==> src/rtl/mux4_rr_arbiter.sv <==
// mux4_rr_arbiter: round-robin owner arbitration for the shared 4:1 mux.
// Macro MUX4_ARB_TIMEOUT_EN compiles in the HOLD_MAX grant limit.
//
// Ports:
//   clk     - rising-edge clock
//   rst     - asynchronous active-high reset
//   req     - request per mux input I[0..3]
//   done    - owner releases the grant at this edge
//   grant   - registered one-hot grant (or zero)
//   sel     - {S1,S2} select, index of the last granted requester
//   valid   - mux output currently owned
//   timeout - one-cycle pulse after a forced release
module mux4_rr_arbiter #(
    parameter int unsigned HOLD_MAX = 8
) (
    input  logic       clk,
    input  logic       rst,
    input  logic [3:0] req,
    input  logic       done,
    output logic [3:0] grant,
    output logic [1:0] sel,
    output logic       valid,
    output logic       timeout
);

    typedef enum logic {
        IDLE = 1'b0,
        BUSY = 1'b1
    } state_t;

    if (HOLD_MAX < 1 || HOLD_MAX > 255) begin : g_bad_hold
        $error("HOLD_MAX must be in 1..255");
    end

    state_t     state_q, state_d;
    logic [1:0] ptr_q, ptr_d;
    logic [3:0] grant_q, grant_d;
    logic [1:0] sel_q, sel_d;
    logic       valid_q, valid_d;

    logic       found;
    logic [1:0] pick;
    logic [1:0] idx;
    logic       owner_drop;
    logic       release_evt;

    // Scan ptr, ptr+1, ... ; the 2-bit add gives the mod-4 wrap.
    always_comb begin
        found = 1'b0;
        pick  = ptr_q;
        idx   = ptr_q;
        for (int i = 0; i < 4; i++) begin
            idx = ptr_q + 2'(i);
            if (!found && req[idx]) begin
                found = 1'b1;
                pick  = idx;
            end
        end
    end

    assign owner_drop = !req[sel_q];

`ifdef MUX4_ARB_TIMEOUT_EN
    localparam logic [7:0] LIMIT = 8'(HOLD_MAX - 1);

    logic [7:0] hold_q, hold_d;
    logic       timeout_q, timeout_d;
    logic       limit_hit;

    assign limit_hit   = (hold_q == LIMIT);
    assign release_evt = done || owner_drop || limit_hit;

    always_comb begin
        hold_d    = hold_q;
        timeout_d = 1'b0;
        if (state_q == IDLE) begin
            hold_d = 8'd0;
        end else begin
            if (hold_q != 8'hFF) begin
                hold_d = hold_q + 8'd1;
            end
            // Only a release caused solely by the limit counts as forced.
            timeout_d = limit_hit && !done && !owner_drop;
        end
    end

    always_ff @(posedge clk or posedge rst) begin
        if (rst) begin
            hold_q    <= 8'd0;
            timeout_q <= 1'b0;
        end else begin
            hold_q    <= hold_d;
            timeout_q <= timeout_d;
        end
    end

    assign timeout = timeout_q;
`else
    assign release_evt = done || owner_drop;
    assign timeout     = 1'b0;
`endif

    always_comb begin
        state_d = state_q;
        ptr_d   = ptr_q;
        grant_d = grant_q;
        sel_d   = sel_q;
        valid_d = valid_q;
        unique case (state_q)
            IDLE: begin
                if (found) begin
                    state_d = BUSY;
                    grant_d = 4'b0001 << pick;
                    sel_d   = pick;
                    valid_d = 1'b1;
                    ptr_d   = pick + 2'd1;
                end
            end
            BUSY: begin
                // sel is left alone so the mux input stays stable.
                if (release_evt) begin
                    state_d = IDLE;
                    grant_d = 4'b0000;
                    valid_d = 1'b0;
                end
            end
            default: state_d = IDLE;
        endcase
    end

    always_ff @(posedge clk or posedge rst) begin
        if (rst) begin
            state_q <= IDLE;
            ptr_q   <= 2'd0;
            grant_q <= 4'b0000;
            sel_q   <= 2'b00;
            valid_q <= 1'b0;
        end else begin
            state_q <= state_d;
            ptr_q   <= ptr_d;
            grant_q <= grant_d;
            sel_q   <= sel_d;
            valid_q <= valid_d;
        end
    end

    assign grant = grant_q;
    assign sel   = sel_q;
    assign valid = valid_q;

endmodule

==> config.mk <==
export PLATFORM = asap7
export DESIGN_NAME = mux4_rr_arbiter
export DESIGN_NICKNAME = d
export VERILOG_FILES = /design/src/rtl/mux4_rr_arbiter.sv
export SDC_FILE = /design/constraint.sdc
export NUM_CORES = 1
export LEC_CHECK = 0
export ABC_AREA = 1
export BUFFER_PORTS_ARGS = -buffer_cell BUFx2_ASAP7_75t_R
export CAP_MARGIN = 30
export CORE_MARGIN = 2
export CORE_UTILIZATION = 64
export CORNER = BC
export CTS_BUF_LIST = BUFx2_ASAP7_75t_R BUFx4_ASAP7_75t_R BUFx8_ASAP7_75t_R
export CTS_CLUSTER_DIAMETER = 8
export CTS_CLUSTER_SIZE = 24
export DETAILED_ROUTE_END_ITERATION = 6
export PLACE_DENSITY_LB_ADDON = 0.08
export SYNTH_ARGS = -nofsm -noshare
export SYNTH_HDL_FRONTEND = slang
export SYNTH_SLANG_ARGS = --single-unit
==> constraint.sdc <==
# times in ps, capacitances in fF
create_clock -name clk -period 340 [get_ports clk]
set_input_delay 17 -clock clk [delete_from_list [all_inputs] [get_ports clk]]
set_output_delay 17 -clock clk [all_outputs]
set_load 1 [all_outputs]
==> impl_results.md, run 1 <==
* WHS at -0.0878 ps
* YS warnings at 1
* Port Buf Inserts at 13
* Rows at 17
* Core Area at 21.6 um2
* Final HPWL DP at 215 um
* I/O Pins at 15
* Number of global-route vias before repair at 977
* Avg Inst Size Synth at 0.124 um2
* Antenna Cells at 0
* Global-route wire length before repair at 424 um
* Residual DRC at 0
* First-pass iteration count of the detailed router at 2
* Number of post-CTS setup repair buffers at 0
* CTS resizes at 0
* Post-route ant nets at 0
* Fin nets at 151
* PnR worst setup slack at 61.8 ps
* CTS Sinks at 10
* Die area at 77.3 um2
* Violation count after the first detailed-routing iteration at 17
* Max-Slew Margin vs Limit at 66.2%
* Layout fillers at 121
* Yosys top cell area share at 25.8%
* Synth cell types at 25
* RSZ-0062 raised after global routing: no
* Pin count of the biggest net entering global routing at 14
* Area delta synth->final at 15.5%
* Post-synthesis register bit count at 10
* Status: complete, but fails checks
* Async SR Flop Fraction at 100%
* TritonCTS clock tree: built
* CTS root buf: BUFx2
* Max-cap viol count at 0
* Slowest stage cell, crit path: DFFASRHQNx1
* CP startpoint kind: flop
* Num CTS Buffers at 3
* Crit path DAT at 293 ps
* Final Hold Fails at 2
* List of most frequent post-synthesis cells: 17 x INVx1, 14 x OAI21x1, 13 x NAND2x1
* Cell with the most instances after synthesis: INVx1
* Total wire length at 244 um
* Tmin final at 278 ps
* Vias/cell at 5.74
* Initial Util at 68.2%
* CP Data Required Time at 355 ps
* Via count at 1010
* FMAX at 3590 MHz
* Share of layout cells above drive strength 1 at 33.1%
* Cells after synthesis at 119
* Most used cell, CP: NAND2x2
* Placer congestion estimate at 0.526
* Remaining global-route overflow at 0
* Crit-path cells: INVx2 > NOR2x1 > NOR2x1 > NAND2x2 > NAND2x2 > NOR3x2 > NAND2x2 > INVx3 > NAND2x2 > AND2x4 > AOI21x1 > OAI21x1
* Chip height at 8.79 um
* Endpoint class of the critical path: flop
* Crit share post-route at 81.8%
* Final setup violation count at 0
* Wirelength per Cell at 1.39 um
* Most area-consuming cells after synthesis: DFFASRHQNx1 26%, NAND2x2 12%, OAI21x1 11%
* Clock Latency Late Sink at 28 ps
* Clock skew at 1.41 ps
* Max Slew Vio Count at 0
* Worst hold path type: in2async
* Failing checks: hold timing
* Clock buffer depth at 2
* Fin Setup TNS at 0 ps
* CP Class: reg2reg
* CP Buf/Inv Count at 2
* Crit path max-delay family: simple AND/OR/NAND/NOR gates
* Seq/Total Area, Yosys at 25.8%
* GRT Total Usage at 4.14%
* Worst path max stage delay at 85 ps
* Largest area contributor in the netlist: DFFASRHQNx1
* Post-Place Worst Slack at 64.8 ps
* Post-Syn Area at 14.7 um2
* H-tree depth at 1
* Top_reg_cell synth: DFFASRHQNx1
* Hold-fix buffers at CTS at 0
* Worst-margin pin slew at 108 ps
* Die X at 8.79 um
* Worst Path Max Fanout at 13
* Worst-path clk slew at 13 ps
==> cell usage in the layout, fill, tap and decap left out, drive strengths merged <==
cell type / instances
NOR3: 2
BUF: 17
OA21: 4
NAND3: 3
XNOR2: 1
INV: 23
NAND2: 25
AND2: 3
AO21: 7
NOR2: 11
DFFASRHQN: 10
AOI21: 8
TIEHI: 10
TIELO: 1
OAI21: 14
XOR2: 2
AND3: 1
==> sequential cells by signal, summed over array words and instances, names as in the netlist <==
| register | flops |
|---|---|
| valid | 1 |
| sel | 2 |
| ptr_q | 2 |
| grant | 4 |
| state_q | 1 |
==> cell type report <==
class                      instances  area, um2  area share, %
sequential                        10       3.79           22.3
tap                               34      0.991           5.84
timing repair buffer              14       1.04           6.10
clock buffer                       3      0.219           1.29
multi-input combinational         81       9.32           54.9
tie                               11      0.481           2.84
inverter                          23       1.14           6.70
==> per-stage QoR <==
stage          utilization (%)  cells  hold WS [ps]  cell area (um2)
2_1_floorplan                -    128          15.1             15.1
3_3_place_gp              77.7    173          30.0             16.8
3_5_place_dp              77.7    173          30.9             16.8
4_1_cts                   78.7    176         0.740             17.0
5_1_grt                   78.7    176         0.625             17.0
6_report                  78.7    176       -0.0878             17.0
==> worst reg2reg max path: cells and delay by family, from the launching register on <==
kind / cells / stage delay, ps
buffers and inverters: 2 / 36
AO/OA/AOI/OAI: 2 / 19
flip-flops: 1 / 85
AND/OR/NAND/NOR: 8 / 125
==> metal layers <==
metal  part of all wire [%]  wire length [um]  vias up  global-route usage (%)
M1                        -                 -      403                       -
M4                       11                28        9                    2.64
M3                       50               123       52                    8.19
M7                        0                 0        -                       0
M5                      2.9                 7        0                   0.589
M6                        0                 0        0                       0
M2                       35                85      546                    8.69
==> final timing paths <==
check                           cells after the start     start  slack [ps]       end
min in group clk                                    4      done          23   state_q
worst max register to register                     12  ptr_q[0]          62  ptr_q[1]
worst min register to register                      3  grant[2]          49  grant[2]
max in group asynchronous                           2       rst         328  grant[2]
worst min-delay path                                2       rst       -0.09     valid
worst max-delay path                               12  ptr_q[0]          62  ptr_q[1]
==> cells by family (layout without fill, tap and decap cells) <==
kind of cell              after synthesis  in the layout  share of synthesized area, %
and+or+nand+nor                        45             45                          35.7
AOI/OAI and AO/OA                      33             33                          24.4
buffers and inverters                  26             40                          10.2
DFF                                    10             10                          25.8
xor gates and xnor gates                3              3                          3.27
other                                   2             11                         0.595
Power of run 1 is not shown: default switching activity piles up to over one toggle a cycle in this logic, so the estimate is an artifact.
==> run 2, diff against run 1 <==
- ABC_AREA: 1 -> 0
- CORE_UTILIZATION: 64 -> 57
- clock period: 340 -> 290 ps (I/O delays scaled with it)
==> impl_results.md, run 2 <==
* Status: finished, final reports clean (was complete, but fails checks)
* Most common cell after layout, fill and taps aside: BUFx2 (was INVx1)
* Final Hold Fails at 0 (was 2)
* Final Util at 73.2% (was 78.7%)
* CP Data Required Time at 308 ps (was 355 ps)
* XOR/XNOR Fraction of Synth Area at 0% (was 3.27%)
* Worst Path Max Fanout at 8 (was 13)
* Port Buf Inserts at 13 (unchanged)
* Crit path DAT at 201 ps (was 293 ps)
* First-pass iteration count of the detailed router at 2 (unchanged)
* Clock buffer depth at 2 (unchanged)
* Chip height at 8.27 um (was 8.79 um)
* CTS root buf: BUFx2 (unchanged)
* Via count at 809 (was 1010)
* Compound-gate portion of the synthesized area at 30.8% (was 24.4%)
* Rows at 15 (was 17)
* Final setup violation count at 0 (unchanged)
* Num CTS Buffers at 3 (unchanged)
* Max reg flops at 4 (unchanged)
* Core Area at 17.1 um2 (was 21.6 um2)
* Total wire length at 196 um (was 244 um)
* Antenna Cells at 0 (unchanged)
* Tmin final at 184 ps (was 278 ps)
* Largest area contributor in the netlist: DFFASRHQNx1 (unchanged)
* TritonCTS clock tree: built (unchanged)
* Layout fillers at 100 (was 121)
* GRT Total Usage at 3.74% (was 4.14%)
* H-tree depth at 1 (unchanged)
* Residual DRC at 0 (unchanged)
* YS warnings at 1 (unchanged)
* Die area at 68.4 um2 (was 77.3 um2)
* Cells after synthesis at 80 (was 119)
* Endpoint class of the critical path: flop (unchanged)
* Commonest non-fill, non-tap cells in the layout: 17 x BUFx2, 14 x INVx1, 10 x DFFASRHQNx1, 10 x TIEHIx1, 7 x AO21x1 (was 17 x INVx1, 16 x BUFx2, 14 x OAI21x1, 13 x NAND2x1, 12 x NAND2x2)
* Worst-path clk slew at 16 ps (was 13 ps)
* CTS Sinks at 10 (unchanged)
* Simple-Gate Fraction of Synth Area at 20.3% (was 35.7%)
* I/O Pins at 15 (unchanged)
* CP Class: reg2reg (unchanged)
* Synth cell types at 30 (was 25)
* Clock skew at 1.99 ps (was 1.41 ps)
* Wirelength per Cell at 1.48 um (was 1.39 um)
* Worst-margin pin slew at 62.5 ps (was 108 ps)
* Clock Latency Late Sink at 30 ps (was 28 ps)
* FMAX at 5450 MHz (was 3590 MHz)
* Final HPWL DP at 160 um (was 215 um)
* Worst hold path type: in2reg (was in2async)
* Post-route ant nets at 0 (unchanged)
* Max-cap viol count at 0 (unchanged)
* M2 WL at 69 um (was 85 um)
* Yosys top cell area share at 36.4% (was 25.8%)
* FF+latch area at 3.79 um2 (unchanged)
* Fin Setup TNS at 0 ps (unchanged)
* Leak at 5.54 nW
* DR WL M4 at 23 um (was 28 um)
* Area delta synth->final at 20.0% (was 15.5%)
* Die X at 8.27 um (was 8.79 um)
* Post-synthesis register bit count at 10 (unchanged)
* Remaining global-route overflow at 0 (unchanged)
* Top_reg_cell synth: DFFASRHQNx1 (unchanged)
* Number of global-route vias before repair at 727 (was 977)
* Number of post-CTS setup repair buffers at 0 (unchanged)
* Crit share post-route at 63.3% (was 81.8%)
* Violation count after the first detailed-routing iteration at 30 (was 17)
* List of most frequent post-synthesis cells: 14 x INVx1, 10 x DFFASRHQNx1, 7 x AO21x1 (was 17 x INVx1, 14 x OAI21x1, 13 x NAND2x1)
* Cell with the most instances after synthesis: INVx1 (unchanged)
* Seq/Total Area, Yosys at 36.4% (was 25.8%)
* Adder-Cell Fraction of Synth Area at 0% (unchanged)
* Post-Syn Area at 10.4 um2 (was 14.7 um2)
* Pwr/cell area at 27000 mW/mm2
* Fin nets at 110 (was 151)
* Async SR Flop Fraction at 100% (unchanged)
* Pin count of the biggest net entering global routing at 11 (was 14)
* Area of the multi-input gates at 5.32 um2 (was 9.32 um2)
* CP startpoint kind: flop (unchanged)
* Max-Slew Margin vs Limit at 80.5% (was 66.2%)
* Initial Util at 61.0% (was 68.2%)
* Main combinational cell family by area after synthesis: compound AO/OA/AOI/OAI gates (was simple AND/OR/NAND/NOR gates)
* Max Slew Vio Count at 0 (unchanged)
* Vias/cell at 6.13 (was 5.74)
* Share of layout cells above drive strength 1 at 33.3% (was 33.1%)
* Placer congestion estimate at 0.521 (was 0.526)
* Maximum vdd drop at 5.57 mV
* Most area-consuming cells after synthesis: DFFASRHQNx1 36%, AO21x1 5.9%, INVx1 5.9% (was DFFASRHQNx1 26%, NAND2x2 12%, OAI21x1 11%)
* Avg Inst Size Synth at 0.130 um2 (was 0.124 um2)
* CTS resizes at 0 (unchanged)
* WL M3 at 92 um (was 123 um)
* Global-route wire length before repair at 330 um (was 424 um)
* RSZ-0062 raised after global routing: no (unchanged)
[run 2: cell types whose count changed in the layout (fill, tap and decap cells not counted), sizes merged, moves of 3 or more]
| cell | delta |
|---|---|
| NOR2 | -5 |
| OA21 | -3 |
| NAND2 | -22 |
| OR2 | +3 |
| INV | -9 |
| AOI21 | -6 |
| NAND3 | -3 |
| OAI21 | -12 |
| AO22 | +4 |
| OR3 | +3 |
[run 2: layout make-up]
class,count,share of cell area [%]
repair buffers,14,8.17
flip-flops and latches,10,30.3
inverters,14,4.90
clock buffers,4,3.15
well taps,30,7.00
multi-input cells,49,42.6
tie cells,11,3.85
[run 2: worst max-delay path, cell delays in order, from the launching register on]
cell and delay, ps:
DFFASRHQNx1 57, INVx1 12, AO22x1 20, AO222x2 42
AOI22x1 15, OA31x2 23
[run 2: stage by stage]
stage                     power [mW]  cell area [um2]  hold slack (ps)  setup WS, ps  std cells
after floorplan                0.265             10.8             12.6           114         89
after global placement         0.287             12.0             27.9           113        127
after detailed placement       0.290             12.0             28.4           110        127
after global routing           0.349             12.5             5.06           105        132
final                          0.338             12.5             4.88           106        132
after CTS                      0.338             12.5             4.75           108        132
[run 2: path summary, 6_finish.rpt]
| kind | from | endpoint | slack [ps] | depth (start not counted) |
|---|---|---|---|---|
| max | ptr_q[1] | ptr_q[1] | 106 | 5 |
| min | done | state_q | 5 | 3 |
| max reg2reg | ptr_q[1] | ptr_q[1] | 106 | 5 |
| min reg2reg | grant[2] | grant[2] | 46 | 2 |
| max in group asynchronous | rst | grant[2] | 270 | 3 |
| min in group asynchronous | rst | valid | 8 | 3 |
[run 2: layer usage]
layer  vias to the layer above  share of wire [%]  GRT usage, %
M1                         303                  -             -
M6                           0                  0             0
M3                          62                 47          7.43
M5                           0                5.1          1.65
M2                         429                 35          7.46
M7                           -                  0             0
M4                          15                 12          1.63
[run 2: cell families after synthesis]
| logic type | after synthesis |
|---|---|
| compound gates | 26 |
| flops | 10 |
| buf+inv | 19 |
| other cells | 2 |
| simple gates | 23 |
[run 2: power by group]
part / leakage, nW / switching (mW) / internal, mW
combinational: 4.12 / 0.0895 / 0.0850
clock: 0.283 / 0.0192 / 0.0293
sequential: 1.13 / 0.0283 / 0.0867
[run 2: what timing repair did]
item | 4_1_cts | 5_1_grt
hold endpoints to repair | 10 | 0
hold buffers | 1 | 0
setup endpoints to repair | 0 | 0
Power figures use the tool's default switching activity.
==> run 3, diff against run 2 <==
- clock period: 290 -> 180 ps (I/O delays scaled with it)
==> impl_results.md, run 3 (synthesis results as in run 2) <==
* CTS root buf: BUFx2 (unchanged)
* Max reg flops at 4 (unchanged)
* Share of layout cells above drive strength 1 at 35.8% (was 33.3%)
* Initial Util at 61.0% (unchanged)
* Max-Slew Margin vs Limit at 80.4% (was 80.5%)
* Final HPWL DP at 157 um (was 160 um)
* Pin count of the biggest net entering global routing at 11 (unchanged)
* Crit share post-route at 97.9% (was 63.3%)
* Max-cap viol count at 0 (unchanged)
* Post-Place Cell Area at 12.3 um2 (was 12.0 um2)
* CTS resizes at 0 (unchanged)
* Clock buffer depth at 2 (unchanged)
* Port Buf Inserts at 13 (unchanged)
* Wirelength per Cell at 1.45 um (was 1.48 um)
* Worst Path Max Fanout at 8 (unchanged)
* Die X at 8.27 um (unchanged)
* I/O Pins at 15 (unchanged)
* Global-route wire length before repair at 327 um (was 330 um)
* Maximum vdd drop at 10.6 mV (was 5.57 mV)
* FMAX at 5670 MHz (was 5450 MHz)
* Worst-path clk slew at 15 ps (was 16 ps)
* Remaining global-route overflow at 0 (unchanged)
* Final Cell Area at 12.8 um2 (was 12.5 um2)
* Clock skew at 1.71 ps (was 1.99 ps)
* CTS Sinks at 10 (unchanged)
* Rows at 15 (unchanged)
* Area delta synth->final at 23.3% (was 20.0%)
* Max Slew Vio Count at 0 (unchanged)
* Tmin final at 176 ps (was 184 ps)
* PnR worst setup slack at 3.70 ps (was 106 ps)
* Die area at 68.4 um2 (unchanged)
* CP Buf/Inv Count at 1 (unchanged)
* H-tree depth at 1 (unchanged)
* Antenna Cells at 0 (unchanged)
* Fin nets at 114 (was 110)
* Endpoint class of the critical path: flop (unchanged)
* Hold-fix buffers at CTS at 2 (was 1)
* Layout fillers at 87 (was 100)
* CP Data Required Time at 198 ps (was 308 ps)
* TritonCTS clock tree: built (unchanged)
* Leak at 5.78 nW (was 5.54 nW)
* Fin Setup TNS at 0 ps (unchanged)
* Pwr/cell area at 43700 mW/mm2 (was 27000 mW/mm2)
* Violation count after the first detailed-routing iteration at 40 (was 30)
* Final Util at 75.2% (was 73.2%)
* Residual DRC at 0 (unchanged)
* First-pass iteration count of the detailed router at 2 (unchanged)
* Slowest stage cell, crit path: DFFASRHQNx1 (unchanged)
* Via count at 799 (was 809)
* Placer congestion estimate at 0.529 (was 0.521)
* GRT Total Usage at 3.75% (was 3.74%)
* Core Area at 17.1 um2 (unchanged)
* Number of post-CTS setup repair buffers at 0 (unchanged)
* Crit-path cells: INVx1 > AO22x1 > AO222x2 > AOI22x1 > OA31x2 (unchanged)
* Worst-margin pin slew at 62.8 ps (was 62.5 ps)
* Crit path DAT at 194 ps (was 201 ps)
* Chip height at 8.27 um (unchanged)
* Worst hold path type: in2async (was in2reg)
* Number of global-route vias before repair at 760 (was 727)
* Clock Latency Late Sink at 30 ps (about the same)
* CP Class: reg2reg (unchanged)
* Vias/cell at 5.88 (was 6.13)
* Num CTS Buffers at 3 (unchanged)
* Crit path max-delay family: compound AO/OA/AOI/OAI gates (unchanged)
* Final setup violation count at 0 (unchanged)
* RSZ-0062 raised after global routing: no (unchanged)
* Most common cell after layout, fill and taps aside: BUFx2 (unchanged)
* Commonest non-fill, non-tap cells in the layout: 18 x BUFx2, 14 x INVx1, 10 x DFFASRHQNx1, 10 x TIEHIx1, 7 x AO21x1 (was 17 x BUFx2, 14 x INVx1, 10 x DFFASRHQNx1, 10 x TIEHIx1, 7 x AO21x1)
* Post-route ant nets at 0 (unchanged)
* Post-Place Worst Slack at 6.20 ps (was 110 ps)
* Status: finished, final reports clean (unchanged)
* CP startpoint kind: flop (unchanged)
* Total wire length at 197 um (was 196 um)
* Final Hold Fails at 0 (unchanged)
* Worst path max stage delay at 53 ps (was 57 ps)
* WHS at 2.30 ps (was 4.88 ps)
[run 3: cell types whose count changed in the layout (fill, tap and decap cells not counted), sizes merged]
cell | before | now
BUF | 18 | 22
[run 3: report_power, final]
part | leakage [nW] | internal [mW] | total (mW) | switching (mW)
sequential | 1.13 | 0.140 | 0.174 | 0.0346
clock | 0.283 | 0.0471 | 0.0776 | 0.0304
combinational | 4.36 | 0.153 | 0.309 | 0.156
[run 3: worst reg2reg max path, delay by kind of cell, from the launching register on]
kind	cells	stage delay, ps
flip-flops	1	53
AO/OA/AOI/OAI	4	101
buffers and inverters	1	11
[run 3: through the flow]
step | std cells | power (mW)
global placement | 130 | 0.482
global route | 136 | 0.583
finish | 136 | 0.560
floorplan | 89 | 0.428
CTS | 136 | 0.564
detailed placement | 130 | 0.485
[run 3: cell type report]
class / instances / area (um2) / area share, %
Clock buffer: 4 / 0.394 / 3.07
Timing Repair Buffer: 18 / 1.36 / 10.6
Sequential cell: 10 / 3.79 / 29.5
Tap cell: 30 / 0.875 / 6.82
Inverter: 14 / 0.612 / 4.77
Multi-Input combinational cell: 49 / 5.32 / 41.5
Tie cell: 11 / 0.481 / 3.75
[run 3: path summary, 6_finish.rpt]
check | cells after the start | slack [ps] | to | from
min in group clk | 4 | 11 | state_q | done
setup reg to reg | 5 | 4 | ptr_q[1] | ptr_q[1]
setup / recovery | 5 | 4 | ptr_q[1] | ptr_q[1]
hold / removal | 3 | 2 | valid | rst
hold reg to reg | 1 | 43 | state_q | state_q
max in group asynchronous | 3 | 165 | grant[2] | rst
[run 3: per-layer routing]
layer / global-route usage (%) / wire [um] / share of wire, %
M5: 2.02 / 12 / 6.1
M4: 2.00 / 25 / 13
M2: 7.84 / 71 / 36
M3: 6.62 / 88 / 45
M6: 0 / 0 / 0
M7: 0 / 0 / 0
